===== config.mk =====
export PLATFORM = ihp-sg13g2
export DESIGN_NAME = patch_result_tx_flat
export DESIGN_NICKNAME = d
export VERILOG_FILES = /design/src/rtl/patch_result_tx_if.sv /design/src/rtl/patch_result_tx.sv /design/src/flat_wrapper.sv
export SDC_FILE = /design/constraint.sdc
export NUM_CORES = 1
export LEC_CHECK = 0
export BUFFER_PORTS_ARGS = -buffer_cell sg13g2_buf_1
export CAP_MARGIN = 20
export CORE_MARGIN = 24
export CORE_UTILIZATION = 30
export DETAILED_ROUTE_END_ITERATION = 10
export GPL_TIMING_DRIVEN = 0
export SLEW_MARGIN = 20
export SYNTH_ARGS = -nofsm -noshare
export SYNTH_HDL_FRONTEND = slang
export SYNTH_SLANG_ARGS = --single-unit

===== constraint.sdc =====
create_clock -name bus_clk -period 3.7 [get_ports bus_clk]
set_clock_uncertainty 0.1 [all_clocks]
set_input_delay 0.74 -clock bus_clk [delete_from_list [all_inputs] [get_ports bus_clk]]
set_output_delay 0.74 -clock bus_clk [all_outputs]
set_load 0.005 [all_outputs]

===== src/rtl/patch_result_tx_if.sv =====
// Patch-result TX link: reducer record handshake plus the
// FPGA-to-PC FIFO write port, grouped for one port connection.
interface patch_result_tx_if #(
  parameter int XB_SIZE      = 32,
  parameter int FP_SIZE      = 32,
  parameter int N_FRAME_SIZE = 20,
  parameter int N_PATCH_SIZE = 20
);
  logic                    in_valid;
  logic                    in_rdy;
  logic                    in_eof;
  logic [N_FRAME_SIZE-1:0] in_frame;
  logic [N_PATCH_SIZE-1:0] in_num;
  logic [FP_SIZE-1:0]      in_sum;
  logic                    fpga_msg_full;
  logic                    fpga_msg_valid;
  logic [XB_SIZE-1:0]      fpga_msg;

  modport master (
    output in_valid,
    output in_eof,
    output in_frame,
    output in_num,
    output in_sum,
    output fpga_msg_full,
    input  in_rdy,
    input  fpga_msg_valid,
    input  fpga_msg
  );

  modport slave (
    input  in_valid,
    input  in_eof,
    input  in_frame,
    input  in_num,
    input  in_sum,
    input  fpga_msg_full,
    output in_rdy,
    output fpga_msg_valid,
    output fpga_msg
  );
endinterface


===== src/rtl/patch_result_tx.sv =====
// Serializes patch results and EOF markers into tagged 32-bit
// words for the FPGA-to-PC FIFO, with message seq and result count.
module patch_result_tx #(
  parameter int XB_SIZE      = 32,
  parameter int FP_SIZE      = 32,
  parameter int N_FRAME_SIZE = 20,
  parameter int N_PATCH_SIZE = 20
) (
  input  logic             bus_clk,
  input  logic             reset_n,
  patch_result_tx_if.slave io,
  output logic             error
);

  typedef enum logic [2:0] {
    IDLE,
    RES_W0,
    RES_W1,
    RES_W2,
    EOF_W0,
    EOF_W1
  } state_t;

  state_t state_q, state_d, nxt;

  logic [9:0]              seq_q, seq_d;
  logic [9:0]              mseq_q, mseq_d;
  logic [31:0]             n_result_q, n_result_d;
  logic [N_PATCH_SIZE-1:0] num_q, num_d;
  logic [N_FRAME_SIZE-1:0] frame_q, frame_d;
  logic [XB_SIZE-1:0]      data_q, data_d;
  logic                    valid_q, valid_d;
  logic [XB_SIZE-1:0]      msg_q, msg_d;
  logic                    error_q, error_d;
  logic [XB_SIZE-1:0]      word;
  logic                    rdy;
  logic                    accept;

  assign rdy    = (state_q == IDLE) && reset_n;
  assign accept = io.in_valid && rdy;

  assign io.in_rdy         = rdy;
  assign io.fpga_msg_valid = valid_q;
  assign io.fpga_msg       = msg_q;
  assign error             = error_q;

  always_comb begin
    word = msg_q;
    nxt  = IDLE;
    unique case (state_q)
      RES_W0: begin
        word = XB_SIZE'({num_q, mseq_q, 2'b10});
        nxt  = RES_W1;
      end
      RES_W1: begin
        word = XB_SIZE'({frame_q, 12'h000});
        nxt  = RES_W2;
      end
      RES_W2: begin
        word = data_q;
        nxt  = IDLE;
      end
      EOF_W0: begin
        word = XB_SIZE'({frame_q, mseq_q, 2'b11});
        nxt  = EOF_W1;
      end
      EOF_W1: begin
        word = data_q;
        nxt  = IDLE;
      end
      default: begin
        word = msg_q;
        nxt  = IDLE;
      end
    endcase
  end

  always_comb begin
    state_d    = state_q;
    seq_d      = seq_q;
    mseq_d     = mseq_q;
    n_result_d = n_result_q;
    num_d      = num_q;
    frame_d    = frame_q;
    data_d     = data_q;
    valid_d    = 1'b0;
    msg_d      = msg_q;
    error_d    = error_q;
    if (state_q == IDLE) begin
      if (accept) begin
        mseq_d  = seq_q;
        seq_d   = seq_q + 10'd1;
        num_d   = io.in_num;
        frame_d = io.in_frame;
        if (io.in_eof) begin
          data_d     = XB_SIZE'(n_result_q);
          n_result_d = '0;
          state_d    = EOF_W0;
        end else begin
          data_d  = XB_SIZE'(io.in_sum);
          state_d = RES_W0;
          // saturate instead of wrapping; error is sticky
          if (n_result_q == '1) begin
            error_d = 1'b1;
          end else begin
            n_result_d = n_result_q + 32'd1;
          end
        end
      end
    end else if (!io.fpga_msg_full) begin
      valid_d = 1'b1;
      msg_d   = word;
      state_d = nxt;
    end
  end

  always_ff @(posedge bus_clk or negedge reset_n) begin
    if (!reset_n) begin
      state_q    <= IDLE;
      seq_q      <= '0;
      mseq_q     <= '0;
      n_result_q <= '0;
      num_q      <= '0;
      frame_q    <= '0;
      data_q     <= '0;
      valid_q    <= 1'b0;
      msg_q      <= '0;
      error_q    <= 1'b0;
    end else begin
      state_q    <= state_d;
      seq_q      <= seq_d;
      mseq_q     <= mseq_d;
      n_result_q <= n_result_d;
      num_q      <= num_d;
      frame_q    <= frame_d;
      data_q     <= data_d;
      valid_q    <= valid_d;
      msg_q      <= msg_d;
      error_q    <= error_d;
    end
  end

endmodule

===== src/flat_wrapper.sv =====
// flat-port wrapper written by rule: the top's interface ports become plain ports
module patch_result_tx_flat 
#(
  parameter int XB_SIZE      = 32,
  parameter int FP_SIZE      = 32,
  parameter int N_FRAME_SIZE = 20,
  parameter int N_PATCH_SIZE = 20
)
  (bus_clk, reset_n, error, io_in_valid, io_in_eof, io_in_frame, io_in_num, io_in_sum, io_fpga_msg_full, io_in_rdy, io_fpga_msg_valid, io_fpga_msg);
  patch_result_tx_if #(.XB_SIZE(XB_SIZE), .FP_SIZE(FP_SIZE), .N_FRAME_SIZE(N_FRAME_SIZE), .N_PATCH_SIZE(N_PATCH_SIZE)) io_i ();
  input  logic bus_clk;
  input  logic reset_n;
  output logic error;
  input wire logic [$bits(io_i.in_valid)-1:0] io_in_valid;
  input wire logic [$bits(io_i.in_eof)-1:0] io_in_eof;
  input wire logic [$bits(io_i.in_frame)-1:0] io_in_frame;
  input wire logic [$bits(io_i.in_num)-1:0] io_in_num;
  input wire logic [$bits(io_i.in_sum)-1:0] io_in_sum;
  input wire logic [$bits(io_i.fpga_msg_full)-1:0] io_fpga_msg_full;
  output wire logic [$bits(io_i.in_rdy)-1:0] io_in_rdy;
  output wire logic [$bits(io_i.fpga_msg_valid)-1:0] io_fpga_msg_valid;
  output wire logic [$bits(io_i.fpga_msg)-1:0] io_fpga_msg;
  assign io_i.in_valid = io_in_valid;
  assign io_i.in_eof = io_in_eof;
  assign io_i.in_frame = io_in_frame;
  assign io_i.in_num = io_in_num;
  assign io_i.in_sum = io_in_sum;
  assign io_i.fpga_msg_full = io_fpga_msg_full;
  assign io_in_rdy = io_i.in_rdy;
  assign io_fpga_msg_valid = io_i.fpga_msg_valid;
  assign io_fpga_msg = io_i.fpga_msg;
  patch_result_tx #(.XB_SIZE(XB_SIZE), .FP_SIZE(FP_SIZE), .N_FRAME_SIZE(N_FRAME_SIZE), .N_PATCH_SIZE(N_PATCH_SIZE)) u_core (.bus_clk(bus_clk), .reset_n(reset_n), .io(io_i), .error(error));
endmodule

===== ihp-sg13g2_excerpts/config.mk =====
# Some lines of ihp-sg13g2/config.mk
# The design's config.mk overrides what is set with ?=.
export DONT_USE_CELLS += \
sg13g2_lgcp_1 \
sg13g2_sighold \
sg13g2_slgcp_1 \
sg13g2_dfrbp_2
export CORE_MARGIN ?= 17.5
export PLACE_DENSITY ?= 0.65
export MIN_ROUTING_LAYER    ?= Metal2
export MAX_ROUTING_LAYER    ?= Metal5

===== ihp-sg13g2_excerpts/tech.lef =====
# Some lines of ihp-sg13g2/lef/sg13g2_tech.lef
LAYER Metal1
  TYPE ROUTING ;
  DIRECTION HORIZONTAL ;
  PITCH 0.42 ;
  WIDTH 0.16 ;
END Metal1
LAYER Metal2
  TYPE ROUTING ;
  DIRECTION VERTICAL ;
  PITCH 0.48 ;
  WIDTH 0.20 ;
END Metal2
LAYER Metal3
  TYPE ROUTING ;
  DIRECTION HORIZONTAL ;
  PITCH 0.42 ;
  WIDTH 0.20 ;
END Metal3
LAYER Metal4
  TYPE ROUTING ;
  DIRECTION VERTICAL ;
  PITCH 0.48 ;
  WIDTH 0.20 ;
END Metal4
LAYER Metal5
  TYPE ROUTING ;
  DIRECTION HORIZONTAL ;
  PITCH 0.42 ;
  WIDTH 0.20 ;
END Metal5
# Some lines of ihp-sg13g2/lef/sg13g2_stdcell.lef
SITE CoreSite
  CLASS CORE ;
  SIZE 0.48 BY 3.78 ;
END CoreSite

===== ihp-sg13g2_excerpts/setRC.tcl =====
# Some lines of ihp-sg13g2/setRC.tcl
# kohm/um and pF/um, for estimates until the routed wires are extracted.
set_layer_rc -layer Metal2 -resistance 2.53519E-03 -capacitance 1.69121E-04
set_layer_rc -layer Metal3 -resistance 1.54329E-03 -capacitance 1.82832E-04
set_layer_rc -layer Metal4 -resistance 6.31424E-04 -capacitance 1.66454E-04
set_layer_rc -layer Metal5 -resistance 6.84051E-04 -capacitance 8.57431E-05
set_wire_rc -signal -resistance 2.07259E-03 -capacitance 1.73072E-04
set_wire_rc -clock -resistance 2.48603E-03 -capacitance 1.44812E-04

===== ihp-sg13g2_excerpts/cells.lib =====
/* Excerpt of the cell library that the flow read, with its values unchanged. Cells: for some kinds
   of gate, the type with the most total area after synthesis of run 1. Some cells of the worst
   setup path after layout of run 1 are included. Delay tables are given for some arcs of that path.
   Everything else is left out. */
/* ihp-sg13g2/lib/sg13g2_stdcell_typ_1p20V_25C.lib */
library (sg13g2_stdcell_typ_1p20V_25C) {
  delay_model : table_lookup;
  capacitive_load_unit (1,pf);
  leakage_power_unit : "1pW";
  time_unit : "1ns";
  voltage_unit : "1V";
  nom_temperature : 25;
  nom_voltage : 1.2;
  operating_conditions (sg13g2_stdcell_typ_1p20V_25C) {
    process : 1;
    temperature : 25;
    voltage : 1.2;
  }
  lu_table_template (TIMING_DELAY_7x7ds1) {
    variable_1 : input_net_transition;
    variable_2 : total_output_net_capacitance;
  }
  cell (sg13g2_a21oi_1) {
    area : 9.072;
    cell_leakage_power : 114.477;
    pin (Y) {
      direction : "output";
      function : "!((A1*A2)+B1)";
    }
    pin (A1) {
      direction : "input";
      capacitance : 0.00301392;
    }
    pin (A2) {
      direction : "input";
      capacitance : 0.00304949;
    }
    pin (B1) {
      direction : "input";
      capacitance : 0.00287829;
    }
  }
  cell (sg13g2_buf_16) {
    area : 45.36;
    pin (X) {
      direction : "output";
      function : "A";
      timing () {
        related_pin : "A";
        timing_sense : positive_unate;
        timing_type : combinational;
        cell_fall (TIMING_DELAY_7x7ds1) {
          index_1 ("0.0186, 0.0966, 0.174, 0.3294, 0.6408, 1.263, 2.5074");
          index_2 ("0.001, 0.3744, 0.624, 1.0368, 1.728, 2.88, 4.8");
          values ( \
            "0.0631229, 0.12956, 0.165312, 0.223308, 0.320019, 0.480939, 0.749005", \
            "0.100157, 0.167888, 0.203552, 0.261638, 0.358405, 0.519348, 0.78702", \
            "0.124746, 0.194519, 0.230303, 0.288416, 0.385101, 0.546034, 0.813954", \
            "0.160312, 0.234926, 0.270804, 0.328902, 0.425571, 0.586231, 0.854067", \
            "0.208986, 0.292811, 0.329244, 0.386726, 0.482565, 0.643289, 0.910704", \
            "0.26891, 0.367907, 0.406347, 0.464199, 0.560185, 0.719694, 0.985989", \
            "0.346639, 0.465055, 0.50836, 0.569306, 0.66554, 0.826143, 1.0922" \
          );
        }
      }
    }
    pin (A) {
      direction : "input";
      capacitance : 0.0170499;
    }
  }
  cell (sg13g2_dfrbpq_1) {
    area : 48.9888;
    cell_leakage_power : 510.516;
    pin (Q) {
      direction : "output";
      function : "IQ";
    }
    pin (CLK) {
      direction : "input";
      capacitance : 0.00276968;
    }
    pin (D) {
      direction : "input";
      capacitance : 0.00141962;
    }
    pin (RESET_B) {
      direction : "input";
      capacitance : 0.00508666;
    }
    ff (IQ,IQN) {
      clear : "RESET_B'";
      clocked_on : "CLK";
      next_state : "D";
    }
  }
  cell (sg13g2_mux2_1) {
    area : 18.144;
    cell_leakage_power : 246.339;
    pin (X) {
      direction : "output";
      function : "(!S*A0)+(S*A1)";
    }
    pin (A0) {
      direction : "input";
      capacitance : 0.00278055;
    }
    pin (A1) {
      direction : "input";
      capacitance : 0.00288461;
    }
    pin (S) {
      direction : "input";
      capacitance : 0.00505031;
    }
  }
  cell (sg13g2_nand2b_1) {
    area : 9.072;
    pin (Y) {
      direction : "output";
      function : "!(!A_N*B)";
      timing () {
        related_pin : "B";
        timing_sense : negative_unate;
        timing_type : combinational;
        cell_fall (TIMING_DELAY_7x7ds1) {
          index_1 ("0.0186, 0.0966, 0.174, 0.3294, 0.6408, 1.263, 2.5074");
          index_2 ("0.001, 0.0234, 0.039, 0.0648, 0.108, 0.18, 0.3");
          values ( \
            "0.0378554, 0.132506, 0.196462, 0.302053, 0.478916, 0.773413, 1.26427", \
            "0.0611691, 0.167966, 0.232847, 0.338875, 0.515902, 0.81089, 1.30158", \
            "0.0754259, 0.198831, 0.266945, 0.37446, 0.551809, 0.846785, 1.33795", \
            "0.0940075, 0.24977, 0.326231, 0.441276, 0.622631, 0.918241, 1.40941", \
            "0.118875, 0.329258, 0.423382, 0.556032, 0.754215, 1.0608, 1.55492", \
            "0.15409, 0.447406, 0.570418, 0.737968, 0.97323, 1.31611, 1.83709", \
            "0.205912, 0.609021, 0.783527, 1.00924, 1.31097, 1.72908, 2.32408" \
          );
        }
      }
    }
    pin (A_N) {
      direction : "input";
      capacitance : 0.00224218;
    }
    pin (B) {
      direction : "input";
      capacitance : 0.00302537;
    }
  }
  cell (sg13g2_nor3_1) {
    area : 9.072;
    pin (Y) {
      direction : "output";
      function : "!(A+B+C)";
      timing () {
        related_pin : "C";
        timing_sense : negative_unate;
        timing_type : combinational;
        cell_rise (TIMING_DELAY_7x7ds1) {
          index_1 ("0.0186, 0.0966, 0.174, 0.3294, 0.6408, 1.263, 2.5074");
          index_2 ("0.001, 0.0234, 0.039, 0.0648, 0.108, 0.18, 0.3");
          values ( \
            "0.05497, 0.255903, 0.392517, 0.618077, 0.995398, 1.62475, 2.67217", \
            "0.079928, 0.28532, 0.42247, 0.648649, 1.02742, 1.6559, 2.70405", \
            "0.0963977, 0.315647, 0.452484, 0.678887, 1.0568, 1.68655, 2.73439", \
            "0.11943, 0.375461, 0.516709, 0.74326, 1.12112, 1.75048, 2.79877", \
            "0.152682, 0.473243, 0.633798, 0.873176, 1.25466, 1.88333, 2.93113", \
            "0.200094, 0.611651, 0.809913, 1.09075, 1.50509, 2.14683, 3.19143", \
            "0.268871, 0.802406, 1.05985, 1.41127, 1.91209, 2.6306, 3.7215" \
          );
        }
      }
    }
    pin (A) {
      direction : "input";
      capacitance : 0.00301098;
    }
    pin (B) {
      direction : "input";
      capacitance : 0.00302226;
    }
    pin (C) {
      direction : "input";
      capacitance : 0.00289876;
    }
  }
}

# Yosys cells after proc, flatten, opt, wreduce, memory -nomap -nowiden
# Index checks and enable logic that the tools add are counted.
# word_totals
word_cells	45
output_inout_bits	35
in_bits	77
reg_bits	161
# classes
eq_ne	9
n_mux	11
n_addsub	2
n_bitwise	3
n_reduce_logical	10
# ops
operator	n
one-hot mux 32 bit (4 select lines)	1
two-way mux 32 bit	3
adder 32 x 1 -> 32 bit (second input constant)	1
== test 32 bit (second input constant)	1
two-way mux 3 bit	4
adder 10 x 1 -> 10 bit (second input constant)	1
one-hot mux 3 bit (3 select lines)	1
== test 3 x 2 -> 1 bit (second input constant)	2
== test 3 bit (second input constant)	2
AND reduction 3 bit	2
!= test 2 x 1 -> 1 bit (second input constant)	2
AND reduction 2 bit	2
AND reduction 4 bit	1
nonzero test 4 bit	1
== test 3 x 1 -> 1 bit (second input constant)	1
logical NOT 3 bit	1
NOT 1 bit	3
logical AND 1 bit	2
two-way mux 1 bit	2
!= test 2 bit (second input constant)	1
OR reduction 2 bit	1

# Longest topological paths before layout
# Gate-level depths: netlist of run 1.
# logic_depth
depth_word	5
ltp_mapped	10
mapped_depth_nobuf	5

# Least setup slack after synthesis of run 1
# No wires, ideal clock.
# synth_path
path_type	input -> register
from	input reset_n
to	register u_core.frame_q[0]
path_buffers	2
path_slack_ps	1899
arrival_ps	1579
setup_ps	122
required_ps	3478
cell_stages	5
path_cell_list	nand2b_1 > nor3_1 > buf_16 > buf_1 > mux2_1
# synth_between
elab_chain_cells	3
# synth_rtl
item	line_no	text
from (decl)	flat_wrapper.sv:12	input logic reset_n;
logical AND 1 bit	patch_result_tx.sv:39	assign rdy = (state_q == IDLE) && reset_n;
logical AND 1 bit	patch_result_tx.sv:40	assign accept = io.in_valid && rdy;
AND reduction 2 bit (no line)	-	
to (signal assigned)	patch_result_tx.sv:135	frame_q <= frame_d;
to (decl)	patch_result_tx.sv:30	logic [N_FRAME_SIZE-1:0] frame_q, frame_d;
# No other way between the ends.
# A chain may end at the register's enable or synchronous reset.

# Worst setup path in the final report of run 1
# layout_path
from	input reset_n
to	register u_core.n_result_q[22]
# layout_between
elab_chain_cells	3
# layout_rtl
item	line_no	text
logical AND 1 bit	patch_result_tx.sv:39	
logical AND 1 bit	patch_result_tx.sv:40	
AND reduction 3 bit (no line)	-	
to (signal assigned)	patch_result_tx.sv:133	n_result_q <= n_result_d;
to (decl)	patch_result_tx.sv:28	logic [31:0] n_result_q, n_result_d;
# No other way between the ends.

# Cells and area after synthesis of run 1, for the excerpt's cell types
# synth_cells_by_type
cell_type	n	total_area_um2
dfrbpq_1	161	7887.2
mux2_1	64	1161.2
a21oi_1	76	689.5
nor3_1	27	244.9
buf_16	3	136.1
nand2b_1	3	27.2
other types (27)	449	4198.0
all cells	783	14344.1

# Worst setup path after layout of run 1, arc by arc
# Extracted parasitics: loads include the wires, and delays are computed at the effective capacitance, not at the whole load.
# layout_path_start
path_type	input -> register
input_arrival_ns	0.7400
# layout_arcs
cell_type	pins	edges	input_wire_delay_ns	in_slew_ns	load_pF	arc_delay_ns	t_out_ns
buf_1	A->X	rise->rise	0.0000	0.0001	0.0030	0.0478	0.7878
buf_1	A->X	rise->rise	0.0000	0.0216	0.0337	0.1450	0.9329
buf_1	A->X	rise->rise	0.0005	0.1428	0.0473	0.2277	1.1610
buf_1	A->X	rise->rise	0.0009	0.1976	0.0561	0.2664	1.4284
nand2b_1	B->Y	rise->fall	0.0008	0.2330	0.0148	0.1659	1.5951
nor3_1	C->Y	fall->rise	0.0002	0.1222	0.0184	0.2482	1.8434
buf_16	A->X	rise->rise	0.0001	0.2634	0.0109	0.1406	1.9841
buf_1	A->X	rise->rise	0.0001	0.0289	0.0455	0.1805	2.1647
nand2b_2	B->Y	rise->fall	0.0007	0.1904	0.0096	0.0900	2.2553
buf_8	A->X	fall->fall	0.0001	0.0662	0.0146	0.0905	2.3459
buf_1	A->X	fall->fall	0.0002	0.0226	0.0567	0.1830	2.5291
buf_16	A->X	fall->fall	0.0017	0.1797	0.0246	0.1304	2.6612
buf_1	A->X	fall->fall	0.0004	0.0272	0.0386	0.1451	2.8067
a21o_1	A2->X	fall->fall	0.0009	0.1245	0.0052	0.1521	2.9597
# layout_path_end
arrival_ns	2.9598
required_ns	3.8544
path_slack_ns	0.8946

==> results of run 1 <==
## logic make-up after synthesis
group                     after synthesis  share of synthesized area [%]
muxes                                  64                          8.095
DFF                                   161                          54.99
buffers and inverters                  90                          5.894
xor gates and xnor gates               12                          1.214
AOI/OAI and AO/OA                     191                          13.53
and+or+nand+nor                       265                          16.28
## sequential cells by signal, indices dropped and copies added, names as in the netlist
register and flops:
u_core.seq_q 10, u_core.state_q 3, u_core.frame_q 20, u_core.data_q 32
u_core.mseq_q 10, u_core.error 1, u_core.io.fpga_msg_valid 1, u_core.io.fpga_msg 32
u_core.num_q 20, u_core.n_result_q 32
## layout by cell type, fill, tap and decap left out, types with 4 or more instances in the layout
cell type	n
a21o_1	20
a21oi_1	76
a221oi_1	20
a22oi_1	15
and2_1	46
and3_1	4
buf_1	243
buf_16	19
buf_2	4
buf_4	10
buf_8	35
dfrbpq_1	161
inv_1	20
mux2_1	64
nand2_1	53
nand3_1	19
nand4_1	13
nor2_1	60
nor2b_1	15
nor3_1	27
nor4_1	8
o21ai_1	60
or4_1	4
xnor2_1	10
## cell type report
class	instances	area, sq um
plain buffers	70	734.8
inverters	20	110.7
multi-input cells	532	5612
fillers	2948	29810
clock buffers	49	1504
clock inverters	1	5.443
flip-flops and latches	161	7887
repair buffers	192	1393
## worst paths after layout
path	startpoint	cells past startpoint	endpoint	slack, ns
worst max-delay path	reset_n	14	u_core.n_result_q[22]	0.89
worst min-delay path	u_core.data_q[21]	2	u_core.data_q[21]	0.18
worst max register to register	u_core.n_result_q[0]	15	u_core.n_result_q[22]	1.04
worst min register to register	u_core.data_q[21]	2	u_core.data_q[21]	0.18
max in group asynchronous	reset_n	5	u_core.frame_q[9]	2.15
min in group asynchronous	reset_n	3	u_core.num_q[18]	0.74
## metrics by stage
step	cells	TNS, ns
2_1_floorplan	783	0
3_3_place_gp	893	-477.81
3_5_place_dp	975	0
4_1_cts	1025	0
5_1_grt	1025	0
6_report	1025	0
## critical path, cell delays in order
cell and delay (ns):
buf_1 0.05, buf_1 0.15, buf_1 0.23, buf_1 0.27, nand2b_1 0.17, nor3_1 0.25, buf_16 0.14, buf_1 0.18
nand2b_2 0.09, buf_8 0.09, buf_1 0.18, buf_16 0.13, buf_1 0.15, a21o_1 0.15
## per-layer routing
metal / up-vias / GRT usage (%)
Metal5: - / 0
Metal4: 4 / 0.08352
Metal3: 133 / 10.53
Metal2: 3078 / 15.78
Metal1: 3369 / -
## where the power goes
group          total (W)  internal, W  switching [W]
clock network    0.00187      0.00128       0.000585
registers        0.00366      0.00336       0.000298
logic            0.00188     0.000842        0.00104
total            0.00741      0.00549        0.00192
==> results.toml, run 1 <==
[yosys]
syn-num-nets = 860
syn_area_sq_um = 14340
synth_flop_cell = "dfrbpq_1"
synth_common_cells = "161 x dfrbpq_1, 76 x a21oi_1, 64 x mux2_1"
yosysMostFrequentCell = "dfrbpq_1"
ys_types = 33
yosysSeqAreaShare_pct = 54.99
yosys_warnings = 1
synth_top_area_share_pct = 54.99
postSynthAreaPerCell_sq_um = 18.32
synth.largest_area_cell = "dfrbpq_1"
ys_ff_latch = 161
syn_inst = 783
synth_area_leaders = "dfrbpq_1 55%, mux2_1 8.1%, a21oi_1 4.8%, o21ai_1 3.8%, nor2_1 3.0%"

[timing]
period_minus_slack_ns = 2.805
fin_crit_sh_pct = 75.82
relSlewSlack_pct = 86.39
max_freq_mhz = 356.5
drv_fanout = 1
rsz0062_at_grt = "no"
worst_pin_slew_ns = 0.3412
hold_slack_ns = 0.1831
slew_viol_final = 0
finalSetupViolCount = 0
hold_viol = 0
setup_ws_ns = 0.8946

[layout]
fin_nets = 1103
diodes = 0
area_growth_pct = 20.24
stdcell_area_sq_um = 17250
utilization_pct = 36.65
drive_gt1_share_pct = 7.024

[clock_tree]
cts-resized-gates = 0
clk_path_buf_depth = 3
clk_latency_ns = 0.37
tritoncts = "built"
htree_levels = 5
cts_setup_buffers = 0
clk_pin_slew_ns = 0.03
root_buffer = "buf_8"
clock-sinks = 161
cts_buffers = 49
cts_hold_buf = 0

[route]
wl_metal2_um = 17600
dr_total_vias = 6584
drt_pass1_iterations = 4
wl_per_cell_um = 34.10
viasPerCell = 6.423
drtIter0Drc = 349
antenna_left = 0
wl_metal4_um = 1396
routed_wl_um = 34950
drcViolationCount = 0
top_layer = "Metal5"
wl_metal3_um = 15950

[pwr]
powerDensity_nw_per_um2 = 429.8
vdd_ir_drop_max_v = 0.007188
total_leakage_power_nw = 1971
total_power_w = 0.007413

[floorplanning]
rows = 57
die_x_um = 266.7
die_y_um = 266.7
ios = 112
initial_utilization_pct = 30.48
core_sq_um = 47060
tap_cells = 0
die-area_sq_um = 71110

[critical_path]
cp-start-kind = "input pin"
crit_path_max_fanout = 8
required_ns = 3.85
crit_arrival_ns = 2.96
path_class = "input pin to register"
cp-end-kind = "register"

[placement]
preCtsSetupSlack_ns = 0.4593
post_dp_cell_area_sq_um = 15740
globalplace.congestion = 0.5023
portBuffers = 110
dp_hpwl_um = 28030

[grt]
first_global_vias = 6946
grt_pass1_wl_um = 52090
antenna_found_initial = 0
grt_max_degree = 17
track_usage_pct = 6.467
grt.overflow.total = 0

[hold_path]
hp-class = "register to register"

[run_status]
status = "finished, violations left"
violations = "max-fanout violations"

[flow_run]
maxCapViolations = 0
Power figures use the tool's default switching activity.
==> run 2, diff against run 1 <==
- clock period: 3.7 -> 2.3 ns (I/O delays scaled with it)
==> run 2 against run 1 <==
  * The flow still finishes with violations (max-fanout violations)
  * First-iteration DRC count is 4.6% lower
  * Critical path depth is 1 higher
  * Setup slack got worse by 0.76 ns
  * Core utilization grew 0.12 points
  * Register-to-register slack lost 0.91 ns
  * Via count up 0.79%
  * Sequential power rose by 61%
==> results.toml, run 2 (synthesized netlist as in run 1, its figures left out) <==
[grt]
first_global_vias = 6944
track_usage_pct = 6.473
grt_pass1_wl_um = 52160
grt.overflow.total = 0
antenna_found_initial = 0
grt_max_degree = 17

[route]
drcViolationCount = 0
wl_metal4_um = 1143
viasPerCell = 6.474
wl_metal2_um = 17940
drtIter0Drc = 333
dr_total_vias = 6636
wl_per_cell_um = 34.18
wl_metal3_um = 15900
routed_wl_um = 35030
drt_pass1_iterations = 4
top_layer = "Metal5"
antenna_left = 0

[floorplanning]
die_y_um = 266.7
die_x_um = 266.7
initial_utilization_pct = 30.48
tap_cells = 0
rows = 57
ios = 112
core_sq_um = 47060
die-area_sq_um = 71110

[timing]
hold_viol = 0
rsz0062_at_grt = "no"
fin_crit_sh_pct = 94.13
relSlewSlack_pct = 86.55
worst_pin_slew_ns = 0.3372
drv_fanout = 1
max_freq_mhz = 461.9
period_minus_slack_ns = 2.165
slew_viol_final = 0
finalSetupViolCount = 0

[layout]
drive_gt1_share_pct = 8.585
fill_cells = 2935
fin_nets = 1103
utilization_pct = 36.77
area_growth_pct = 20.63
layout_common_cells = "228 x buf_1, 161 x dfrbpq_1, 76 x a21oi_1, 64 x mux2_1"
final_common_cell = "buf_1"
diodes = 0

[critical_path]
crit_top_cell = "buf_4"
cp-start-kind = "register"
path_buf_inv = 10
crit_arrival_ns = 2.32
path_depth = 15
crit_path_max_fanout = 8
slowest_delay_ns = 0.23
slowest_stage = "or4_1"
path_class = "register to register"
path_delay_family = "buffers and inverters"
reg2reg_depth = 15
cp-end-kind = "register"
required_ns = 2.45
path_cells = "buf_4 -> buf_2 -> nand4_1 -> buf_4 -> buf_2 -> or4_1 -> buf_4 -> buf_4 -> nor4_2 -> nand2b_2 -> buf_8 -> buf_4 -> buf_16 -> buf_4 -> a21o_1"

[run_status]
status = "finished, violations left"
violations = "max-fanout violations"

[pwr]
total_leakage_power_nw = 1972
powerDensity_nw_per_um2 = 689.9
total_power_w = 0.01194
vdd_ir_drop_max_v = 0.01156

[hold_path]
hp-class = "input pin to register"
min_delay_path_depth = 2

[placement]
dp_hpwl_um = 28030
globalplace.congestion = 0.5023
portBuffers = 110

[clock_tree]
cts_hold_buf = 0
root_buffer = "buf_8"
clock-sinks = 161
htree_levels = 5
clk_latency_ns = 0.37
clk_pin_slew_ns = 0.03
clk_path_buf_depth = 3
cts_buffers = 49
tritoncts = "built"

[flow_run]
maxCapViolations = 0
-- run 2: cell count changes in the layout (fill, tap and decap cells not counted) --
cell	change
nor3_2	+1
buf_1	-15
buf_2	+11
buf_4	+4
nor3_1	-1
-- run 2: worst paths after layout --
path	from	slack, ns	endpoint
max in group asynchronous	reset_n	1.05	u_core.data_q[25]
worst min-delay path	io_in_frame[6]	0.18	u_core.frame_q[6]
worst min register to register	u_core.data_q[19]	0.18	u_core.data_q[19]
worst max register to register	u_core.n_result_q[0]	0.13	u_core.n_result_q[22]
min in group asynchronous	reset_n	0.43	u_core.num_q[18]
worst max-delay path	u_core.n_result_q[0]	0.13	u_core.n_result_q[22]
-- run 2: per-stage QoR --
| step | hold WS (ns) | setup WS [ns] | setup TNS, ns | cells | cell area, sq um |
|---|---|---|---|---|---|
| 3_3_place_gp | 0.1728 | -3.448 | -801.21 | 893 | 15140 |
| 4_1_cts | 0.1518 | 0.01173 | 0 | 1026 | 17280 |
| 3_5_place_dp | 0.1762 | -0.6607 | -54.38 | 975 | 15740 |
| 5_1_grt | 0.1432 | 0.007367 | 0 | 1025 | 17300 |
| 6_report | 0.1790 | 0.1350 | 0 | 1025 | 17300 |
| 2_1_floorplan | 0.1601 | 0.7443 | 0 | 783 | 14340 |
-- run 2: final cells by class --
| cell class | instances | area [sq um] | share of cell area, % |
|---|---|---|---|
| flip-flops and latches | 161 | 7887 | 45.58 |
| plain buffers | 70 | 734.8 | 4.247 |
| repair buffers | 192 | 1442 | 8.336 |
| clock inverters | 1 | 5.443 | 0.03146 |
| clock buffers | 49 | 1504 | 8.692 |
| multi-input cells | 532 | 5619 | 32.47 |
| inverters | 20 | 110.7 | 0.6396 |
-- run 2: what timing repair did --
item,CTS,global route
pin swaps,1,2
setup buffers,1,0
gates resized for setup,12,8
endpoints found under the setup margin,83,69
-- run 2: metal layers --
| metal | track usage [%] | vias up |
|---|---|---|
| Metal1 | - | 3370 |
| Metal2 | 15.80 | 3096 |
| Metal3 | 10.53 | 164 |
| Metal4 | 0.08352 | 6 |
| Metal5 | 0 | - |
-- run 2: where the power goes --
part,switching (W),internal (W),total [W]
Clock,0.000934,0.00206,0.00300
Combinational,0.00168,0.00137,0.00305
Sequential,0.000477,0.00541,0.00589
==> run 3, diff against run 2 <==
- REMOVE_ABC_BUFFERS: not set -> 1
==> run 3 against run 2 <==
  * The flow still finishes with violations (max-fanout violations)
  * Design area shrank 3.0%
  * Non-clock buffer count shrank 37
  * Clock power is essentially flat
  * First-iteration DRC count shrank 32%
  * Setup slack gained 0.079 ns
  * Highest routed layer is now Metal4
  * Power shrank 2.2%
  * Die area is the same
  * Sequential share of layout area grew 1.4 points
  * Core utilization shrank 1.1 points
  * Routed wire length shrank 5.3%
  * Flip-flop and latch count is the same
  * Critical path depth shrank 7
==> results.toml, run 3 (synthesized netlist as in run 1, its figures left out) <==
[grt]
grt.overflow.total = 0
track_usage_pct = 6.155
grt_pass1_wl_um = 50200
grt_max_degree = 17
antenna_found_initial = 0
first_global_vias = 6806

[layout]
multiInputGateArea_sq_um = 5612
drive_gt1_share_pct = 6.680
area_growth_pct = 17.02
fin_nets = 1066
final_common_cell = "buf_1"
layout_common_cells = "212 x buf_1, 161 x dfrbpq_1, 76 x a21oi_1, 64 x mux2_1"
diodes = 0
regArea_sq_um = 7887
fill_cells = 2982

[clock_tree]
cts_buffers = 49
clock-sinks = 161
clk_path_buf_depth = 3
clk_latency_ns = 0.37
htree_levels = 5
clk_pin_slew_ns = 0.03
tritoncts = "built"
root_buffer = "buf_8"

[flow_run]
maxCapViolations = 0

[timing]
finalSetupViolCount = 0
setup_ws_ns = 0.2137
slew_viol_final = 0
period_minus_slack_ns = 2.086
worst_pin_slew_ns = 0.4053
hold_slack_ns = 0.1749
drv_fanout = 1
fin_crit_sh_pct = 90.71
hold_viol = 0
tns_ns = 0
max_freq_mhz = 479.3
rsz0062_at_grt = "no"
relSlewSlack_pct = 83.84

[floorplanning]
die-area_sq_um = 71110
die_y_um = 266.7
ios = 112
core_sq_um = 47060
die_x_um = 266.7
initial_utilization_pct = 30.48
rows = 57
tap_cells = 0

[run_status]
violations = "max-fanout violations"
status = "finished, violations left"

[hold_path]
min_to = "u_core.io.fpga_msg_valid"
hp-start = "io_fpga_msg_full"
min_delay_path_depth = 2
hp-class = "input pin to register"

[critical_path]
path_buf_inv = 3
crit_path_max_fanout = 8
path_cells = "nand4_1 -> or4_1 -> buf_1 -> nor4_2 -> nand2b_2 -> buf_2 -> buf_2 -> a21o_1"
r2r_setup_slack_ns = 0.21
reg2reg_to = "u_core.n_result_q[16]"
cp-start-kind = "register"
required_ns = 2.45
path_delay_family = "simple AND/OR/NAND/NOR gates"
cp-end-kind = "register"
slowest_stage = "nand4_1"
crit_top_cell = "buf_2"
slowest_delay_ns = 0.37
path_class = "register to register"
reg2reg_depth = 8
reg2reg_from = "u_core.n_result_q[7]"
crit_arrival_ns = 2.24

[route]
drt_pass1_iterations = 4
viasPerCell = 6.441
wl_metal2_um = 16260
dr_total_vias = 6364
wl_metal3_um = 16420
antenna_left = 0
wl_per_cell_um = 33.57
drtIter0Drc = 228
wl_metal4_um = 490
routed_wl_um = 33170
drcViolationCount = 0

[pwr]
total_leakage_power_nw = 1991
powerDensity_nw_per_um2 = 695.8
vdd_ir_drop_max_v = 0.01058
total_power_w = 0.01168

[placement]
globalplace.congestion = 0.5123
dp_hpwl_um = 25570
preCtsSetupSlack_ns = -0.8817
portBuffers = 111
run 3: cell count changes in the layout (fill, tap and decap cells not counted):
| cell | previous run | this run |
|---|---|---|
| nor3_1 | 26 | 27 |
| buf_4 | 14 | 2 |
| buf_16 | 19 | 16 |
| buf_1 | 228 | 212 |
| buf_2 | 15 | 11 |
| buf_8 | 35 | 33 |
| nor3_2 | 1 | 0 |
run 3: how the worst max path moves through the flow:
stage	startpoint	to	cells past startpoint
6_report	u_core.n_result_q[7]	u_core.n_result_q[16]	8
5_1_grt	u_core.n_result_q[7]	u_core.n_result_q[16]	8
4_1_cts	io_in_eof	u_core.n_result_q[16]	13
3_5_place_dp	reset_n	u_core.n_result_q[16]	13
3_3_place_gp	reset_n	u_core.n_result_q[26]	5
2_1_floorplan	reset_n	u_core.n_result_q[10]	4
run 3: power by group:
part	internal (W)	total [W]	switching, W
sequential	0.00541	0.00591	0.000499
combinational	0.00119	0.00276	0.00158
clock	0.00206	0.00301	0.000944
run 3: cell type report:
type,instances,area share [%]
Clock inverter,1,0.03243
Multi-Input combinational cell,532,33.43
Inverter,20,0.6593
Sequential cell,161,46.98
Clock buffer,49,8.960
Timing Repair Buffer,225,9.933
run 3: per-stage QoR:
step	cells	utilization, %	area (sq um)
3_3_place_gp	824	30.63	14420
2_1_floorplan	713	-	13610
4_1_cts	990	35.68	16790
6_report	988	35.67	16790
5_1_grt	988	35.67	16790
3_5_place_dp	937	32.38	15240
run 3: what timing repair did:
| item | in CTS | in global routing |
|---|---|---|
| setup buffers | 3 | 0 |
| endpoints found under the setup margin | 40 | 28 |
| hold buffers | 0 | 0 |
| pin swaps | 2 | 0 |
| gates resized for setup | 11 | 4 |
run 3: per-layer routing:
metal	GRT usage [%]	vias to the layer above	share of wire [%]
Metal5	0	-	0
Metal1	-	3286	-
Metal2	13.79	2986	49
Metal4	0	0	1.5
Metal3	11.05	92	50
